--- config.mk ---
export PLATFORM = asap7
export DESIGN_NAME = rom_arbiter
export DESIGN_NICKNAME = d
export VERILOG_FILES = /design/src/rtl/rom_arb_pkg.sv /design/src/rtl/rr_arbiter.sv /design/src/rtl/rom_arbiter.sv
export SDC_FILE = /design/constraint.sdc
export NUM_CORES = 1
export LEC_CHECK = 0
export BUFFER_PORTS_ARGS = -buffer_cell BUFx3_ASAP7_75t_R
export CAP_MARGIN = 25
export CORE_ASPECT_RATIO = 1.25
export CORE_UTILIZATION = 25
export CORNER = TC
export CTS_CLUSTER_DIAMETER = 15
export CTS_CLUSTER_SIZE = 30
export DETAILED_ROUTE_END_ITERATION = 12
export HOLD_SLACK_MARGIN = 2.0
export PLACE_DENSITY_LB_ADDON = 0.25
export SETUP_SLACK_MARGIN = 2.0
export SLEW_MARGIN = 10
export SYNTH_ARGS = -nofsm -noshare
export SYNTH_HDL_FRONTEND = slang
export SYNTH_HIERARCHICAL = 1
export SYNTH_MINIMUM_KEEP_SIZE = 0
export SYNTH_SLANG_ARGS = --single-unit
--- constraint.sdc ---
# times in ps, capacitances in fF
create_clock -name clk -period 310 [get_ports clk]
set_input_delay 62 -clock clk [delete_from_list [all_inputs] [get_ports clk]]
set_output_delay 62 -clock clk [all_outputs]
set_load 0.5 [all_outputs]
--- src/rtl/rom_arb_pkg.sv ---
// rtl/rom_arb_pkg.sv - shared constants and helpers for the ROM arbiter
package rom_arb_pkg;

    localparam int DEF_NUM_REQ    = 4;
    localparam int DEF_ADDR_WIDTH = 8;
    localparam int DEF_DATA_WIDTH = 16;
    localparam int MAX_REQ        = 8;
    localparam int MAX_IDX_W      = 3;

    // Lowest set bit wins; callers only ever pass a one-hot or all-zero vector.
    function automatic logic [MAX_IDX_W-1:0] onehot_to_idx(input logic [MAX_REQ-1:0] onehot);
        logic [MAX_IDX_W-1:0] idx;
        idx = '0;
        for (int i = MAX_REQ - 1; i >= 0; i--) begin
            if (onehot[i]) begin
                idx = MAX_IDX_W'(i);
            end
        end
        return idx;
    endfunction

endpackage

--- src/rtl/rr_arbiter.sv ---
// rtl/rr_arbiter.sv - round-robin request arbiter owning the rotating priority pointer
module rr_arbiter
    import rom_arb_pkg::*;
#(
    parameter int NUM_REQ = DEF_NUM_REQ,
    parameter int PTR_W   = (NUM_REQ > 1) ? $clog2(NUM_REQ) : 1
) (
    input  logic               clk,
    input  logic               rst,
    input  logic [NUM_REQ-1:0] req,
    output logic [NUM_REQ-1:0] gnt,
    output logic [PTR_W-1:0]   gnt_idx
);

    logic [PTR_W-1:0]   rr_ptr;
    logic [MAX_REQ-1:0] gnt_ext;
    logic               found;

    // Two passes: indices at or above the pointer first, then the wrapped-around low indices.
    always_comb begin
        gnt   = '0;
        found = 1'b0;
        if (!rst) begin
            for (int i = 0; i < NUM_REQ; i++) begin
                if (!found && req[i] && (i >= int'(rr_ptr))) begin
                    gnt[i] = 1'b1;
                    found  = 1'b1;
                end
            end
            for (int i = 0; i < NUM_REQ; i++) begin
                if (!found && req[i]) begin
                    gnt[i] = 1'b1;
                    found  = 1'b1;
                end
            end
        end
    end

    always_comb begin
        gnt_ext              = '0;
        gnt_ext[NUM_REQ-1:0] = gnt;
        gnt_idx              = PTR_W'(onehot_to_idx(gnt_ext));
    end

    // Explicit wrap compare keeps non-power-of-two requester counts correct.
    always_ff @(posedge clk) begin
        if (rst) begin
            rr_ptr <= '0;
        end else if (|gnt) begin
            if (gnt_idx == PTR_W'(NUM_REQ - 1)) begin
                rr_ptr <= '0;
            end else begin
                rr_ptr <= gnt_idx + PTR_W'(1);
            end
        end
    end

endmodule

--- src/rtl/rom_arbiter.sv ---
// rtl/rom_arbiter.sv - shares one registered-read ROM between several requesters
module rom_arbiter
    import rom_arb_pkg::*;
#(
    parameter int NUM_REQ    = DEF_NUM_REQ,
    parameter int ADDR_WIDTH = DEF_ADDR_WIDTH,
    parameter int DATA_WIDTH = DEF_DATA_WIDTH
) (
    input  logic                          clk,
    input  logic                          rst,
    input  logic [NUM_REQ-1:0]            req,
    input  logic [NUM_REQ*ADDR_WIDTH-1:0] req_addr,
    output logic [NUM_REQ-1:0]            gnt,
    output logic [NUM_REQ-1:0]            rsp_valid,
    output logic [DATA_WIDTH-1:0]         rsp_data,
    output logic [ADDR_WIDTH-1:0]         rom_addr,
    input  logic [DATA_WIDTH-1:0]         rom_q,
    output logic                          busy
);

    localparam int PTR_W = (NUM_REQ > 1) ? $clog2(NUM_REQ) : 1;

    logic [PTR_W-1:0]      gnt_idx;
    logic                  transfer;
    logic [ADDR_WIDTH-1:0] issue_addr;

    logic                  s1_valid;
    logic [NUM_REQ-1:0]    s1_tag;
    logic                  s2_valid;
    logic [NUM_REQ-1:0]    s2_tag;

    rr_arbiter #(
        .NUM_REQ (NUM_REQ),
        .PTR_W   (PTR_W)
    ) u_rr_arbiter (
        .clk     (clk),
        .rst     (rst),
        .req     (req),
        .gnt     (gnt),
        .gnt_idx (gnt_idx)
    );

    assign transfer = |(req & gnt);

    always_comb begin
        issue_addr = '0;
        for (int i = 0; i < NUM_REQ; i++) begin
            if (gnt_idx == PTR_W'(i)) begin
                issue_addr = req_addr[i*ADDR_WIDTH +: ADDR_WIDTH];
            end
        end
    end

    // Stage 1 carries the address into the ROM, stage 2 lines the tag up with rom_q.
    always_ff @(posedge clk) begin
        if (rst) begin
            rom_addr <= '0;
            s1_valid <= 1'b0;
            s1_tag   <= '0;
            s2_valid <= 1'b0;
            s2_tag   <= '0;
        end else begin
            s1_valid <= transfer;
            if (transfer) begin
                rom_addr <= issue_addr;
                s1_tag   <= gnt;
            end
            s2_valid <= s1_valid;
            s2_tag   <= s1_tag;
        end
    end

    assign rsp_valid = s2_valid ? s2_tag : '0;
    assign rsp_data  = rom_q;
    assign busy      = s1_valid | s2_valid;

endmodule

==> metrics, run 1 <==
outcome=finished, violations left; failing checks=setup timing; simple logic cell fraction of the synthesized area=approximately 22%; Fmax achieved=3.10 GHz; combinational share of power=47.4%; Reg-to-Reg End=rom_addr[1]; Syn Area/Cell=0.127 um2; Internal Power=0.000174 W; Crit Path Max Fanout=4; Cell Rows=38; CP Data Required Time=248 ps; Min-Delay Endpoint=s2_tag[0]; Reg power frac=38.1%; Post-synth ARST share=0%; routability cong.=0.503; cell count of the worst reg-to-reg path=9; P_leak=30.9 nW; Fill cells=417; Final ANT Viol Nets=0; CTS Root Cell=BUFx2; largest net degree at the start of global routing=19; worst rel slew slack=74.6%; final hold viol count=0; crit path time final=322 ps; Synth cell types=28; min-delay src=s1_tag[0]; ratio of cells with drive above 1 in the final layout=64.3%; DRT Pass-1 Iters=3; residual DRC count=0; Post-Route Skew=5.27 ps; first-pass GRT wire length=778 um; via/cell ratio=5.50; Area Growth Syn to Fin=44.9%; Core ar.=85.3 um2; worst hold margin=52.9 ps; total grt overflow=0; clock network fraction of design power=about 14%; Final setup viols=10; Psw=0.0000815 W; Initial Util=25.5%; Die X=10.3 um; Gate Count Post-Synth=172; post-synthesis sequential area ratio=around 27%; I/O pin total=87; max incr delay on CP=77 ps; WL final=502 um; Critical Path AT=260 ps; XOR/XNOR share of the synthesized area=0%; Synth area leaders=DFFHQNx1 (27%), AO211x2 (18%), NOR2x1 (7.6%); Die Area=129 um2; PwrDens=8100 nW/um2; DP Worst Slack=-10.6 ps; 1st-iter DRT viols=41; most frequent CP cell=BUFx6f; synthesized flop and latch total=20; hold path depth=1; area fraction in compound gates after synthesis=between 30% and 40%; n_diodes=0; slew of the pin with the lowest slew margin=slightly above 80 ps; Post-CTS Hold Fix Bufs=0; Setup crit start kind=flip-flop; port bufs=54; top_reg_cell synth=DFFHQNx1; vias in the first global route=1,721; Layout Nets=293; deepest clock path buffer count=2; Synth top area share=26.8%; sw frac=31.9%; Total GRT Usage=4.67%; CP Capture Type=output port; CP Class=flip-flop to output port; TritonCTS Buffers=3; largest family of logic cells by synthesized area=compound AO/OA/AOI/OAI gates; wire per inst=1.60 um; CP Cell Sequence=BUFx6f > AND3x1 > OR3x1 > OR2x2 > INVx2 > BUFx6f > BUFx6f; Netlist Area Pre-Place=roughly 22 um2; syn nets=between 200 and 250; Die Span Y=12.4 um; Clock Latency Late Sink=49 ps; Slew Viols, Final=0; total power draw=0.000255 W; TritonCTS clock tree=built; final worst slack=-12.1 ps; R2R setup slack=-8 ps; setup TNS=-73.1 ps; CP bufs+invs=4; RSZ-0062 raised after global routing=true; CTS clk-pin slew, worst paths=39 ps; most common cell in the netlist=BUFx2; maximum VDD drop=1670 uV; synth cell count leaders=BUFx2 (21), DFFHQNx1 (20), INVx1 (20), NOR2x1 (19), AO211x2 (17); Final Cycle Share=104%; Worst path slowest cell=DFFHQNx2; CP top delay family=flip-flops; leading area contributor after synthesis=DFFHQNx1; Max-Cap Viols=0; type of the worst min-delay path=flip-flop to flip-flop; adder-cell share of the synthesized area=0%; routed vias=approximately 1,700; R2R Path Start=u_rr_arbiter/rr_ptr[1]; H-tree depth=1; hpwl dp=around 390 um; clock sinks=20; YS warnings=33
worst register-to-register path: cells and delay by family, from the launching register on:
family                 cells  stage delay (ps)
AOI/OAI and AO/OA          5              129
buffers and inverters      3               79
DFF                        1               77
and+or+nand+nor            1               20
flip-flops by register name, summed over array words and instances, names as in the netlist:
name / flops
rom_addr: 8
s1_tag: 4
s1_valid: 1
s2_tag: 4
s2_valid: 1
u_rr_arbiter/rr_ptr: 2
through the flow:
stage               std cells  utilization (%)  instance area [um2]
finish                    314             37.0                 31.5
global route              314             37.0                 31.5
CTS                       306             34.7                 29.6
detailed placement        293             33.0                 28.2
global placement          293             33.0                 28.2
floorplan                 172                -                 21.9
placed cells by master, fill, tap and decap left out, types with 4 or more instances in the layout:
| cell | count |
|---|---|
| NAND2x1 | 6 |
| NOR2x1 | 18 |
| AND2x4 | 15 |
| INVx1 | 19 |
| OR3x1 | 5 |
| AO211x2 | 17 |
| AO33x2 | 8 |
| BUFx6f | 10 |
| AO21x1 | 8 |
| BUFx2 | 4 |
| DFFHQNx1 | 19 |
| OA211x2 | 4 |
| BUFx3 | 75 |
cell type report:
type | count | area (um2) | area share (%)
timing repair inverter | 1 | 0.0729 | 0.231
timing repair buffer | 87 | 8.21 | 26.0
multi-input combinational | 102 | 13.7 | 43.5
inverter | 24 | 1.20 | 3.79
tap | 76 | 2.22 | 7.03
sequential | 20 | 5.85 | 18.5
clock inverter | 1 | 0.0729 | 0.231
clock buffer | 3 | 0.219 | 0.693
logic make-up (layout without fill, tap and decap cells):
| kind of cell | after synthesis | in the layout |
|---|---|---|
| compound gates | 47 | 48 |
| flops | 20 | 20 |
| simple gates | 54 | 54 |
| buf+inv | 51 | 116 |
what timing repair did:
| item | CTS | global route |
|---|---|---|
| setup buffers | 10 | 5 |
| pin swaps | 5 | 9 |
| cloned | 0 | 4 |
| endpoints found under the setup margin | 16 | 16 |
| gates resized for setup | 9 | 25 |
power by group through the flow:
stage	combinational, W	clock, W	sequential, W
4_1_cts	0.000108	0.0000375	0.0000973
5_1_grt	0.000127	0.0000395	0.0000980
3_3_place_gp	0.0000966	0	0.000102
3_5_place_dp	0.0000967	0	0.000101
2_1_floorplan	0.0000721	0	0.0000989
6_report	0.000121	0.0000369	0.0000973
per-layer routing:
layer	share of wire, %	GRT usage (%)	wire, um	vias to the layer above
M1	-	-	-	706
M7	0	0	0	-
M4	7.0	1.43	35	61
M2	36	9.40	180	871
M5	8.8	2.57	44	6
M6	0	0.145	0	0
M3	48	9.40	241	83
how the worst max path moves through the flow:
stage / startpoint / endpoint / slack (ps) / cells past startpoint
final: u_rr_arbiter/rr_ptr[1] / gnt[1] / -12 / 7
after detailed placement: req[1] / rom_addr[6] / -11 / 8
after global routing: u_rr_arbiter/rr_ptr[1] / gnt[1] / -20 / 7
after global placement: req[1] / rom_addr[4] / -9 / 8
after CTS: u_rr_arbiter/rr_ptr[1] / gnt[1] / -10 / 7
after floorplan: req[2] / rom_addr[5] / 3 / 9
(Power assumes the default switching activity.)
==> inputs of run 2 (changes only) <==
- CORE_ASPECT_RATIO: 1.25 -> 1.4
- CORE_UTILIZATION: 25 -> 43
- PLACE_DENSITY_LB_ADDON: 0.25 -> 0.3
==> run 2 against run 1 <==
Net effect:
- the flow now finishes without violations
- utilization grew 22 points
- sequential share of layout area grew 2.0 points
- global-route usage grew 1.8 points
- clock-buffer cell count up 1
- first-iteration DRC count rose by 54%
- sequential cell count unchanged
- critical endpoint is now gnt[3]
- largest power group unchanged
==> metrics, run 2 (same netlist as run 1, synthesis figures left out) <==
outcome=complete, no violations; Internal Power=0.000165 W (-5.3%); hold path depth=3 (+2); Critical Path AT=242 ps (-18 ps); type of the worst min-delay path=input port to flip-flop; RSZ-0062 raised after global routing=true; Crit Path Max Fanout=5 (+1); final worst slack=5.72 ps (+17.8 ps); ratio of cells with drive above 1 in the final layout=61.3% (-3.0 points); final core utilization=59.0% (+22 points); Final setup viols=0 (-10); CP Capture Type=output port; sw frac=30.7% (-1.3 points); vias in the first global route=1,628 (-5.4%); setup TNS=0 ps (+73.1 ps); Fmax achieved=3.29 GHz (+5.9%); DR WL M3=193 um (-20%); clock sinks=20 (unchanged); I/O pin total=87 (unchanged); Core ar.=48.1 um2 (-44%); via/cell ratio=5.59 (+1.5%); cell count of the worst reg-to-reg path=9 (unchanged); largest registers=rom_addr: 8 flops, s1_tag: 4 flops, s2_tag: 4 flops; Clock Latency Late Sink=46 ps (-3 ps); Initial Util=45.2% (+20 points); CP Cell Sequence=BUFx6f > OA21x2 > OR3x1 > AO21x2 > INVx2 > BUFx3; WL final=419 um (-17%); Max-Cap Viols=0 (unchanged); residual DRC count=0 (unchanged); Die Span Y=10.4 um (-16%); Area Growth Syn to Fin=30.3%; largest net degree at the start of global routing=17 (-2); DP Worst Slack=-3.03 ps (+7.58 ps); M4 WL post-DR=31 um (-11%); CP Class=flip-flop to output port; port bufs=54 (unchanged); P_leak=25.8 nW (-17%); routed vias=1,575 (-8.8%); TritonCTS Buffers=3 (unchanged); Layout Nets=277 (-5.5%); n_diodes=0 (unchanged); final hold viol count=0 (unchanged); slew of the pin with the lowest slew margin=60.2 ps (-20.9 ps); maximum VDD drop=1760 uV (+5.4%); first-pass GRT wire length=707 um (-9.1%); total power draw=0.000237 W (-7.0%); Reg power frac=40.7% (+2.6 points); TritonCTS clock tree=built; H-tree depth=1 (unchanged); crit path time final=304 ps (-17.8 ps); CP Data Required Time=248 ps (about the same); clock network fraction of design power=16.5% (+2.0 points); Post-CTS Hold Fix Bufs=0 (unchanged); Crit path depth=6 (-1); Post-Route Skew=3.78 ps (-1.49 ps); routability cong.=0.502 (about the same); Cell Rows=30 (-21%); Finished Layout Cells=282 (-10%); PwrDens=8370 nW/um2 (+3.4%); deepest clock path buffer count=2 (unchanged); max incr delay on CP=58 ps (-19 ps); Worst path slowest cell=DFFHQNx1; Die X=8.01 um (-23%); Die Area=83.5 um2 (-35%); Largest register FFs=8 (unchanged); CTS Root Cell=BUFx2; Most flops, register=rom_addr; Total GRT Usage=6.44% (+1.8 points); wire per inst=1.49 um (-7.1%); most common cell after layout, fill and taps aside=BUFx3; combinational share of power=42.8% (-4.6 points); CP top delay family=flip-flops; DRT Pass-1 Iters=4 (+1); worst rel slew slack=81.2% (+6.5 points); total grt overflow=0 (unchanged); Setup crit start kind=flip-flop; Final Cycle Share=98.2% (-5.7 points); wl on M2=152 um (-16%); dpl cells=273 (-6.8%); 1st-iter DRT viols=63 (+54%); Slew Viols, Final=0 (unchanged); Final ANT Viol Nets=0 (unchanged); CTS clk-pin slew, worst paths=35 ps (-5 ps); CP bufs+invs=3 (-1); hpwl dp=352 um (-11%); most frequent cells in the layout=BUFx3 (70), DFFHQNx1 (20), INVx1 (19); Psw=0.0000728 W (-11%)
[run 2: cell types whose count changed in the layout (fill, tap and decap cells not counted)]
cell and delta:
INVx3 -1, NAND2x2 -1, AND2x2 +14, AND2x4 -14
NAND2x1 +1, DFFHQNx1 +1, BUFx3 -5, AOI21x1 -1
INVx4 -1, DFFHQNx2 -1, BUFx6f -7, BUFx2 -1
[run 2: layout make-up]
class                           count  area, um2
Clock buffer                        4      0.335
Fill cell                         259       19.7
Inverter                           24       1.18
Multi-Input combinational cell    101       12.7
Sequential cell                    20       5.83
Tap cell                           60       1.75
Timing Repair Buffer               73       6.56
[run 2: routing by layer]
metal	global-route usage, %	part of all wire [%]
M5	3.65	8.8
M2	12.7	36
M6	0.851	0.95
M3	12.8	46
M7	0	0
M4	1.80	7.4
[run 2: worst min-delay path: stages]
cell and delay (ps):
BUFx3 15, BUFx3 24, NOR2x1 11
[run 2: power groups by stage]
stage | logic, W | registers, W | clock network, W
after floorplan | 0.0000721 | 0.0000989 | 0
after global placement | 0.0000958 | 0.000100 | 0
after detailed placement | 0.0000962 | 0.000100 | 0
after CTS | 0.000100 | 0.0000968 | 0.0000396
after global routing | 0.000106 | 0.0000973 | 0.0000420
final | 0.000102 | 0.0000967 | 0.0000392
[run 2: worst paths after layout]
kind                               start     endpoint  slack (ps)
setup reg to reg  u_rr_arbiter/rr_ptr[1]  rom_addr[5]          13
hold / removal                       rst    s2_tag[3]          48
hold reg to reg                 s1_valid     s2_valid          52
setup / recovery  u_rr_arbiter/rr_ptr[1]       gnt[3]           6
[run 2: what timing repair did]
| item | CTS | global route |
|---|---|---|
| resized for setup | 1 | 5 |
| pin swaps | 1 | 3 |
| setup buffers | 4 | 1 |
| endpoints found under the setup margin | 3 | 12 |
[run 2: through the flow]
stage                     hold slack (ps)  cell area [um2]
after floorplan                      53.1             21.9
after global placement               53.4             27.4
after detailed placement             53.7             27.4
after CTS                            46.1             28.1
after global routing                 46.6             28.4
final                                47.7             28.4
